===== config.mk =====
export PLATFORM = ihp-sg13g2
export DESIGN_NAME = br_write_buffer
export DESIGN_NICKNAME = d
export VERILOG_FILES = /design/src/rtl/br_pkg.sv /design/src/rtl/br_fwd_match.sv /design/src/rtl/br_write_buffer.sv
export SDC_FILE = /design/constraint.sdc
export NUM_CORES = 1
export LEC_CHECK = 0
export ABC_AREA = 1
export BUFFER_PORTS_ARGS = -buffer_cell sg13g2_buf_2
export CAP_MARGIN = 10
export CORE_MARGIN = 20
export CORE_UTILIZATION = 53
export CTS_CLUSTER_SIZE = 4
export DETAILED_ROUTE_END_ITERATION = 8
export GPL_ROUTABILITY_DRIVEN = 0
export HOLD_SLACK_MARGIN = 0.08
export PLACE_DENSITY = 0.73
export SLEW_MARGIN = 30
export SYNTH_ARGS = -nofsm -noshare
export SYNTH_HDL_FRONTEND = slang
export SYNTH_SLANG_ARGS = --single-unit

===== constraint.sdc =====
create_clock -name clk -period 2.1 [get_ports clk]
set_input_delay 0.105 -clock clk [delete_from_list [all_inputs] [get_ports clk]]
set_output_delay 0.105 -clock clk [all_outputs]
set_load 0.01 [all_outputs]

===== src/rtl/br_pkg.sv =====
// Shared types and constants for the BR register-bank write path.
package br_pkg;

  localparam int REG_AW = 5;
  localparam int REG_DW = 32;

  // Register $0 is hardwired; writes to it are swallowed.
  localparam logic [REG_AW-1:0] REG_ZERO = 5'd0;

  typedef struct packed {
    logic [REG_AW-1:0] dir;
    logic [REG_DW-1:0] data;
  } br_wr_entry_t;

endpackage


===== src/rtl/br_fwd_match.sv =====
// Address compare and youngest-first select for one BR read port.
// Candidate 0 is the youngest; higher indices are progressively older.
module br_fwd_match #(
  parameter int N  = 5,
  parameter int AW = 5,
  parameter int DW = 32
) (
  input  logic [AW-1:0]         ra_i,
  input  logic [N-1:0]          cand_vld_i,
  input  logic [N-1:0][AW-1:0]  cand_dir_i,
  input  logic [N-1:0][DW-1:0]  cand_data_i,
  output logic                  hit_o,
  output logic [DW-1:0]         data_o
);

  // Scan oldest to youngest so the youngest match is the last one written.
  always_comb begin
    hit_o  = 1'b0;
    data_o = '0;
    for (int i = N - 1; i >= 0; i--) begin
      if (cand_vld_i[i] && (cand_dir_i[i] == ra_i) && (ra_i != '0)) begin
        hit_o  = 1'b1;
        data_o = cand_data_i[i];
      end
    end
  end

endmodule


===== src/rtl/br_write_buffer.sv =====
// Write-back FIFO in front of the BR register bank with read forwarding.
module br_write_buffer
  import br_pkg::*;
#(
  parameter int DEPTH = 4,
  parameter int AW    = REG_AW,
  parameter int DW    = REG_DW
) (
  input  logic                       clk,
  input  logic                       rst_n,
  input  logic                       WrEn,
  input  logic [AW-1:0]              WrDir,
  input  logic [DW-1:0]              WrData,
  output logic                       WrReady,
  input  logic                       Drain,
  output logic [AW-1:0]              Dir,
  output logic [DW-1:0]              Di,
  output logic                       Regw,
  input  logic [AW-1:0]              RA1,
  input  logic [AW-1:0]              RA2,
  output logic [DW-1:0]              Fwd1,
  output logic                       Fwd1Hit,
  output logic [DW-1:0]              Fwd2,
  output logic                       Fwd2Hit,
  output logic [$clog2(DEPTH+1)-1:0] Count,
  output logic                       Empty
);

  localparam int PW = $clog2(DEPTH);
  localparam int CW = $clog2(DEPTH + 1);
  localparam int NC = DEPTH + 1;

  logic [AW-1:0]    dir_mem_q  [DEPTH];
  logic [DW-1:0]    data_mem_q [DEPTH];
  logic [DEPTH-1:0] valid_q, valid_d;
  logic [PW-1:0]    wr_ptr_q, wr_ptr_d;
  logic [PW-1:0]    rd_ptr_q, rd_ptr_d;
  logic [CW-1:0]    count_q, count_d;
  logic             regw_q, regw_d;
  logic [AW-1:0]    dir_q, dir_d;
  logic [DW-1:0]    di_q, di_d;

  logic push, pop;

  logic [NC-1:0]         cand_vld;
  logic [NC-1:0][AW-1:0] cand_dir;
  logic [NC-1:0][DW-1:0] cand_data;

  // Full blocks the handshake outright, even if a pop frees a slot this cycle.
  assign WrReady = (count_q < CW'(DEPTH));
  assign Empty   = (count_q == '0);
  assign Count   = count_q;
  assign Regw    = regw_q;
  assign Dir     = dir_q;
  assign Di      = di_q;

  // $0 writes complete the handshake but are dropped.
  assign push = WrEn && WrReady && (WrDir != AW'(REG_ZERO));
  assign pop  = Drain && !Empty;

  // Pointer, occupancy and output-stage next state.
  always_comb begin
    wr_ptr_d = wr_ptr_q + PW'(push);
    rd_ptr_d = rd_ptr_q + PW'(pop);
    count_d  = count_q + CW'(push) - CW'(pop);
    valid_d  = valid_q;
    if (pop)  valid_d[rd_ptr_q] = 1'b0;
    if (push) valid_d[wr_ptr_q] = 1'b1;
    regw_d   = pop;
    dir_d    = pop ? dir_mem_q[rd_ptr_q]  : dir_q;
    di_d     = pop ? data_mem_q[rd_ptr_q] : di_q;
  end

  // Control state; reset discards every queued entry.
  always_ff @(posedge clk or negedge rst_n) begin
    if (!rst_n) begin
      wr_ptr_q <= '0;
      rd_ptr_q <= '0;
      count_q  <= '0;
      valid_q  <= '0;
      regw_q   <= 1'b0;
      dir_q    <= '0;
      di_q     <= '0;
    end else begin
      wr_ptr_q <= wr_ptr_d;
      rd_ptr_q <= rd_ptr_d;
      count_q  <= count_d;
      valid_q  <= valid_d;
      regw_q   <= regw_d;
      dir_q    <= dir_d;
      di_q     <= di_d;
    end
  end

  // Entry storage; contents are only meaningful under valid_q.
  always_ff @(posedge clk) begin
    if (push) begin
      dir_mem_q[wr_ptr_q]  <= WrDir;
      data_mem_q[wr_ptr_q] <= WrData;
    end
  end

  // Present queue entries youngest-first, then the committing output stage.
  always_comb begin
    logic [PW-1:0] slot;
    slot = '0;
    for (int k = 0; k < DEPTH; k++) begin
      slot         = wr_ptr_q - PW'(k + 1);
      cand_vld[k]  = valid_q[slot];
      cand_dir[k]  = dir_mem_q[slot];
      cand_data[k] = data_mem_q[slot];
    end
    cand_vld[DEPTH]  = regw_q;
    cand_dir[DEPTH]  = dir_q;
    cand_data[DEPTH] = di_q;
  end

  br_fwd_match #(.N(NC), .AW(AW), .DW(DW)) u_fwd1 (
    .ra_i        (RA1),
    .cand_vld_i  (cand_vld),
    .cand_dir_i  (cand_dir),
    .cand_data_i (cand_data),
    .hit_o       (Fwd1Hit),
    .data_o      (Fwd1)
  );

  br_fwd_match #(.N(NC), .AW(AW), .DW(DW)) u_fwd2 (
    .ra_i        (RA2),
    .cand_vld_i  (cand_vld),
    .cand_dir_i  (cand_dir),
    .cand_data_i (cand_data),
    .hit_o       (Fwd2Hit),
    .data_o      (Fwd2)
  );

endmodule


==> results by group, run 1 <==
STA
  – Final setup vio count: 66
  – Final hold vios: 0
  – Setup Skew: 0.00951 ns
  – Period utilisation layout: 108%
  – Max-fanout violation count: 1
  – Slew margin rel.: 77.2%
  – Worst setup slack after layout: -0.167 ns
  – Max Fclk: between 0.4 and 0.5 GHz
  – Measured slew at the worst slew-check pin: between 0.5 and 0.6 ns
  – Fin crit period: 2.27 ns
  – Slew Viols, Final: 0
  – RSZ-0062 raised after global routing: yes

Global route
  – Largest net degree at the start of global routing: 17
  – Vias in the first global route: 17500
  – Grt total ovfl: 0
  – Initial antenna violation count: 0
  – Total Routing Usage GR: 12.5%
  – Global-route wire length before repair: 115 mm

Critical path
  – Endpoint type of the worst setup path: primary output
  – Critical path's slowest cell: dfrbpq_2
  – Data required time at the worst endpoint: 2.00 ns
  – R2R setup slack: 0.57 ns
  – CP Max Fanout: 7
  – Top cell by count, worst path: buf_16
  – Worst R2R Path Depth: 6
  – Crit-path leading delay family: buffers and inverters
  – Critical Path Start: wr_ptr_q[0]
  – CP peak stage delay: 0.24 ns
  – Reg2reg end: Di[10]
  – WP buf/inv: 11
  – Reg2Reg Launch Point: rd_ptr_q[1]
  – Critical Path, Cell by Cell: buf_8 -> buf_16 -> buf_16 -> buf_1 -> nor2_2 -> nor2b_2 -> o21ai_1 -> buf_2 -> xnor2_1 -> nor2_2 -> nand4_1 -> buf_1 -> inv_2 -> buf_16 -> buf_16 -> buf_8 -> nor2_2 -> nand2_2 -> nand2_2 -> buf_2
  – CP Data Arrival Time: ~2.2 ns
  – CP startpoint kind: flop
  – Worst setup path category: reg -> out

Floorplan
  – Die height: 277 µm
  – Die W: 277 µm
  – TAP cells: 0
  – Die area: 77000 µm²
  – Initial core utilization: 53.8%
  – Core ar.: approximately 56000 µm²
  – # rows: 62
  – Ports: 160

Final layout
  – Most frequent cells in the layout: nand2_1 (588), o21ai_1 (450), nor2_1 (216)
  – Layout Nets: roughly 3100
  – Final instance area: approximately 37000 µm²
  – Commonest non-fill, non-tap cell in the layout: nand2_1
  – Area Overhead vs Synth: 24.5%
  – Antenna Cells: 0
  – Proportion of layout cells with a drive suffix above 1: 19.8%

Synthesis
  – Synth Instances: approximately 2500
  – Yosys warns: 1
  – #FFs+latches synth: between 150 and 200
  – Synth Area per Inst: approximately 12 µm²
  – Register area share after synthesis: 32.3%
  – Mapped cell area: 29900 µm²
  – Ys flop type: dfrbpq_1
  – Synth cell types: 32

Detailed routing
  – Wire length per cell: 24.7 µm
  – Final WL: 76.3 mm
  – Pre-antenna DRT Iters: 5
  – 1st-iter DRT viols: approximately 1400
  – Vias per inst: 6.01
  – Drt drc: 0
  – Antenna-violating nets left: 0
  – Vias: about 19000

Min path
  – Hold Path Depth: 2
  – HP Start: data_mem_q[0][8]
  – HP Class: reg -> reg
  – Hold Path End: data_mem_q[0][8]

Run status
  – Failing checks: fanout limit, setup timing
  – Outcome: finished, violations left

Pwr
  – Worst VDD drop: 26800 µV
  – Static Leak: 1420 nW
  – PD cells: 728 nW/µm²

CTS
  – CTS buffer count: 49
  – Max Root-Sink Buffers: 3
  – Root Driver: buf_8
  – Clk sinks: between 150 and 200
  – CTS tree: built
  – Later-pin clock latency in the skew report: 0.39 ns
  – Clk pin slew, worst setup/hold paths: 0.03 ns
  – H-tree Lvls: 5

Job
  – Max-cap violations: 0

Place
  – IO buf count: roughly 160
  – Area after DPL: 32500 µm²
  – Dpl ws: around 0.018 ns
  – Final HPWL DP: 59.0 mm
[cells in the mapped netlist (2+ instances only)]
cell type  count  share of area, %
inv_4          4              0.15
buf_16        15               2.3
dfrbpq_1     197                32
nand4_1        5              0.18
mux2_1         2              0.12
buf_4         22               1.1
inv_2          6              0.15
nand3_1      113               3.4
a21o_1         3              0.13
buf_2         53               1.6
o21ai_1      450                14
a21oi_1      112               3.4
a21oi_2        2             0.097
and2_1        40               1.2
xor2_1         5              0.24
nor2_1       261               6.3
a22oi_1       76               2.8
buf_8         16               1.3
nand2_2       64               2.3
nor2b_1       11              0.33
inv_1        196               3.6
xnor2_1       38               1.8
nor2_2        32               1.2
nand2_1      657                16
nand2b_1      51               1.5
buf_1         94               2.3
nor3_1        11              0.33
[logic make-up after synthesis]
logic type | count (synthesis) | synth area share [%]
compound gates | 643 | 20.1
mux | 2 | 0.121
simple gates | 1249 | 33.0
flops | 197 | 32.3
xor+xnor | 43 | 2.09
buf+inv | 406 | 12.4
other cells | 1 | 0.0243
[through the flow]
| stage | cells | hold slack, ns | total power [W] | TNS (ns) | util (%) |
|---|---|---|---|---|---|
| final | 3086 | 0.309 | 0.0271 | -8.12 | 66.9 |
| after global routing | 3086 | 0.295 | 0.0288 | -19.01 | 66.9 |
| after CTS | 3084 | 0.296 | 0.0261 | -6.24 | 65.2 |
| after detailed placement | 2950 | 0.294 | 0.0215 | 0 | 58.5 |
| after global placement | 2950 | 0.292 | 0.0211 | 0 | 58.5 |
| after floorplan | 2688 | 0.202 | 0.0178 | 0 | - |
[registers in the layout, indices dropped and copies added, names as in the netlist]
register / count
Dir: 5
wr_ptr_q: 2
dir_mem_q: 20
valid_q: 4
Di: 32
Regw: 1
Count: 3
rd_ptr_q: 2
data_mem_q: 128
[final cells by class]
class                      count  area, µm²
multi-input combinational   1937      17000
clock inverter                 5       27.2
inverter                     206       1170
tie                          148       1070
fill                        2879      18400
timing repair buffer         544       6740
clock buffer                  49       1500
sequential                   197       9650
[worst max-delay path by stage]
stage          depth (start not counted)       end
3_3_place_gp                          18  Fwd1[15]
6_report                              20   Fwd1[0]
2_1_floorplan                         15  Fwd2[10]
3_5_place_dp                          16  Fwd2[18]
5_1_grt                               20  Fwd1[18]
4_1_cts                               17  Fwd2[11]
[timing repair]
action                                 4_1_cts  5_1_grt
cloned                                       0        0
gates resized for setup                    194      135
pin swaps                                   59       41
setup endpoints to repair                   66       66
setup buffers                               41       10
endpoints found under the hold margin      155        0
hold buffers                                40        0
[where the power goes]
group | internal (W) | switching [W]
registers | 0.00756 | 0.00117
clock network | 0.00227 | 0.00121
logic | 0.00602 | 0.00884
[per-layer routing]
| metal | track usage [%] | up-vias | routed length [µm] |
|---|---|---|---|
| Metal3 | 19.8 | 876 | 32900 |
| Metal1 | - | 9266 | - |
| Metal2 | 31.1 | 8383 | 38000 |
| Metal5 | 0.00893 | - | 87 |
| Metal4 | 0.527 | 10 | 5400 |
[worst register-to-register path: cells and delay by family (launching register included)]
family / cells / stage delay (ns)
flip-flops: 1 / 0.23
AO/OA/AOI/OAI: 2 / 0.18
AND/OR/NAND/NOR: 2 / 0.57
buffers and inverters: 2 / 0.43
No activity file was read; power rests on OpenSTA's default activity.
==> inputs of run 2 (changes only) <==
- CORE_ASPECT_RATIO: not set -> 1.1
==> results by group, run 2 (synthesis gave the netlist of run 1 again) <==
Final layout
  – Area Overhead vs Synth: 24.9% (was 24.5%)
  – Antenna Cells: 0 (unchanged)
  – Max reg flops: 128 (unchanged)
  – FILL cells: 2886 (was 2879)
  – Most frequent cells in the layout: nand2_1 (592), o21ai_1 (450), nor2_1 (221) (was nand2_1 (588), o21ai_1 (450), nor2_1 (216))
  – Area of the multi-input gates: 17000 µm² (about the same)
  – Final instance area: 37300 µm² (was 37200 µm²)
  – Most flop-heavy register: data_mem_q (unchanged)
  – Proportion of layout cells with a drive suffix above 1: 19.5% (was 19.8%)
  – Register area: 9650 µm² (unchanged)
  – Commonest non-fill, non-tap cell in the layout: nand2_1 (unchanged)
  – Layout Nets: 3155 (was 3134)

Pwr
  – Reg power frac: 32.4% (was 32.2%)
  – Combinational share of power: 54.7% (was 54.9%)
  – Sw frac: 41.4% (was 41.5%)
  – NetSw: 0.0112 W (about the same)
  – PD cells: 724 nW/µm² (was 728 nW/µm²)
  – Worst VDD drop: 31100 µV (was 26800 µV)
  – Static Leak: 1410 nW (was 1420 nW)
  – Int Pwr: 0.0158 W (was 0.0159 W)
  – Clk pwr share: 12.9% (about the same)

Floorplan
  – Core ar.: 55500 µm² (was 55600 µm²)
  – Initial core utilization: 53.8% (about the same)
  – # rows: 65 (was 62)
  – TAP cells: 0 (unchanged)
  – Die W: 266 µm (was 277 µm)
  – Ports: 160 (unchanged)
  – Die height: 289 µm (was 277 µm)
  – Die area: 77000 µm² (about the same)

Min path
  – HP Class: reg -> reg (unchanged)

STA
  – Final hold vios: 0 (unchanged)
  – Measured slew at the worst slew-check pin: 0.615 ns (was 0.572 ns)
  – Worst setup slack after layout: -0.206 ns (was -0.167 ns)
  – Fin crit period: 2.31 ns (was 2.27 ns)
  – RSZ-0062 raised after global routing: yes (unchanged)
  – Max Fclk: 0.434 GHz (was 0.441 GHz)
  – Period utilisation layout: 110% (was 108%)
  – Slew Viols, Final: 0 (unchanged)
  – Hold_ws: 0.306 ns (was 0.309 ns)
  – Final setup vio count: 65 (was 66)
  – Slew margin rel.: 75.5% (was 77.2%)
  – Max-fanout violation count: 1 (unchanged)
  – Setup Skew: 0.0116 ns (was 0.00951 ns)

CTS
  – CTS buffer count: 49 (unchanged)
  – Clk pin slew, worst setup/hold paths: 0.03 ns (about the same)
  – H-tree Lvls: 5 (unchanged)
  – Root Driver: buf_8 (unchanged)
  – Clk sinks: 197 (unchanged)
  – Max Root-Sink Buffers: 3 (unchanged)
  – Later-pin clock latency in the skew report: 0.39 ns (about the same)
  – CTS tree: built (unchanged)

Job
  – Max-cap violations: 0 (unchanged)

Detailed routing
  – Pre-antenna DRT Iters: 8 (was 5)
  – Final WL: 76.1 mm (was 76.3 mm)
  – Vias per inst: 6.04 (was 6.01)
  – 1st-iter DRT viols: 1483 (was 1383)
  – Vias: 18800 (was 18500)
  – Wire length per cell: 24.5 µm (was 24.7 µm)
  – Antenna-violating nets left: 0 (unchanged)
  – Drt drc: 0 (unchanged)

Critical path
  – Endpoint type of the worst setup path: primary output (unchanged)
  – Critical path's slowest cell: dfrbpq_2 (unchanged)
  – CP Max Fanout: 6 (was 7)
  – Worst setup path category: reg -> out (unchanged)
  – CP peak stage delay: 0.24 ns (about the same)
  – Critical Path, Cell by Cell: xor2_1 -> buf_2 -> buf_8 -> nand2_2 -> buf_1 -> nand2_2 -> xnor2_1 -> nor3_2 -> nand2_2 -> buf_8 -> buf_16 -> buf_1 -> buf_2 -> nor2_2 -> nor2_2 -> nand2_2 -> nand2_2 -> nand2_2 -> buf_2 (was buf_8 -> buf_16 -> buf_16 -> buf_1 -> nor2_2 -> nor2b_2 -> o21ai_1 -> buf_2 -> xnor2_1 -> nor2_2 -> nand4_1 -> buf_1 -> inv_2 -> buf_16 -> buf_16 -> buf_8 -> nor2_2 -> nand2_2 -> nand2_2 -> buf_2)
  – CP startpoint kind: flop (unchanged)
  – CP Data Arrival Time: 2.20 ns (was 2.16 ns)
  – Top cell by count, worst path: nand2_2 (was buf_16)
  – Data required time at the worst endpoint: 2.00 ns (about the same)

Global route
  – Vias in the first global route: 17200 (was 17500)
  – Total Routing Usage GR: 12.3% (was 12.5%)
  – Initial antenna violation count: 0 (unchanged)
  – Global-route wire length before repair: 114 mm (was 115 mm)
  – Grt total ovfl: 0 (unchanged)
  – Largest net degree at the start of global routing: 17 (unchanged)

Place
  – Area after DPL: 32500 µm² (about the same)
  – Final HPWL DP: 58.9 mm (was 59.0 mm)
  – IO buf count: 159 (unchanged)

Run status
  – Failing checks: fanout limit, setup timing (unchanged)
  – Outcome: finished, violations left (unchanged)
-- run 2: changes by cell type in the layout (fill, tap and decap cells not counted), moves of 2 or more --
cell,previous run,this run
nor2_2,77,72
buf_8,83,93
inv_1,199,201
nor3_1,6,8
buf_2,209,215
buf_1,190,204
nor3_2,6,4
nor2_1,216,221
buf_4,28,23
nand2_2,133,129
buf_16,43,39
nand2_1,588,592
inv_2,7,5
-- run 2: layer usage --
metal	vias up	wire length, µm	global-route usage (%)	share of wire, %
Metal4	5	7040	0.719	9.2
Metal2	8436	38300	31.2	50
Metal5	-	33	0	0.043
Metal3	989	30800	18.7	40
Metal1	9324	-	-	-
-- run 2: layout make-up --
cell class | instances | area share (%)
clock inverters | 5 | 0.0729
clock buffers | 49 | 4.03
multi-input cells | 1937 | 45.5
repair buffers | 565 | 18.4
flip-flops and latches | 197 | 25.9
inverters | 206 | 3.17
tie cells | 148 | 2.88
-- run 2: through the flow --
| step | utilization (%) | cells | setup TNS [ns] | power [W] | setup slack (ns) |
|---|---|---|---|---|---|
| 4_1_cts | 63.9 | 3083 | -9.44 | 0.0255 | -0.185 |
| 3_5_place_dp | 58.5 | 2959 | 0 | 0.0214 | 0.0270 |
| 6_report | 67.2 | 3107 | -8.60 | 0.0270 | -0.206 |
| 2_1_floorplan | - | 2688 | 0 | 0.0178 | 0.496 |
| 5_1_grt | 67.2 | 3107 | -20.32 | 0.0288 | -0.370 |
| 3_3_place_gp | 58.5 | 2959 | 0 | 0.0210 | 0.0878 |
-- run 2: critical path, delay by kind of cell, from the launching register on --
family	cells	cell delay, ns
buffers and inverters	8	0.76
AND/OR/NAND/NOR	9	0.53
XOR/XNOR	2	0.27
flip-flops	1	0.24
-- run 2: power by group through the flow --
stage	Sequential, W	Combinational (W)	Clock (W)
6_report	0.00875	0.0148	0.00348
5_1_grt	0.00894	0.0162	0.00366
4_1_cts	0.00875	0.0133	0.00350
3_5_place_dp	0.00878	0.0126	0
3_3_place_gp	0.00875	0.0123	0
2_1_floorplan	0.00836	0.00944	0
-- run 2: repair_timing --
action / CTS / global route
hold buffers: 40 / 0
setup endpoints to repair: 66 / 66
pin swaps: 24 / 60
setup buffers: 30 / 35
endpoints found under the hold margin: 155 / 0
gates resized for setup: 110 / 230
-- run 2: final timing paths --
path	startpoint	slack, ns	to	depth (start not counted)
max in group asynchronous	rst_n	1.12	Di[25]	4
min in group asynchronous	rst_n	0.33	Di[1]	2
worst max-delay path	wr_ptr_q[0]	-0.21	Fwd1[30]	19
worst min-delay path	data_mem_q[0][30]	0.31	data_mem_q[0][30]	2
worst max register to register	wr_ptr_q[0]	0.36	data_mem_q[3][27]	9
worst min register to register	data_mem_q[0][30]	0.31	data_mem_q[0][30]	2
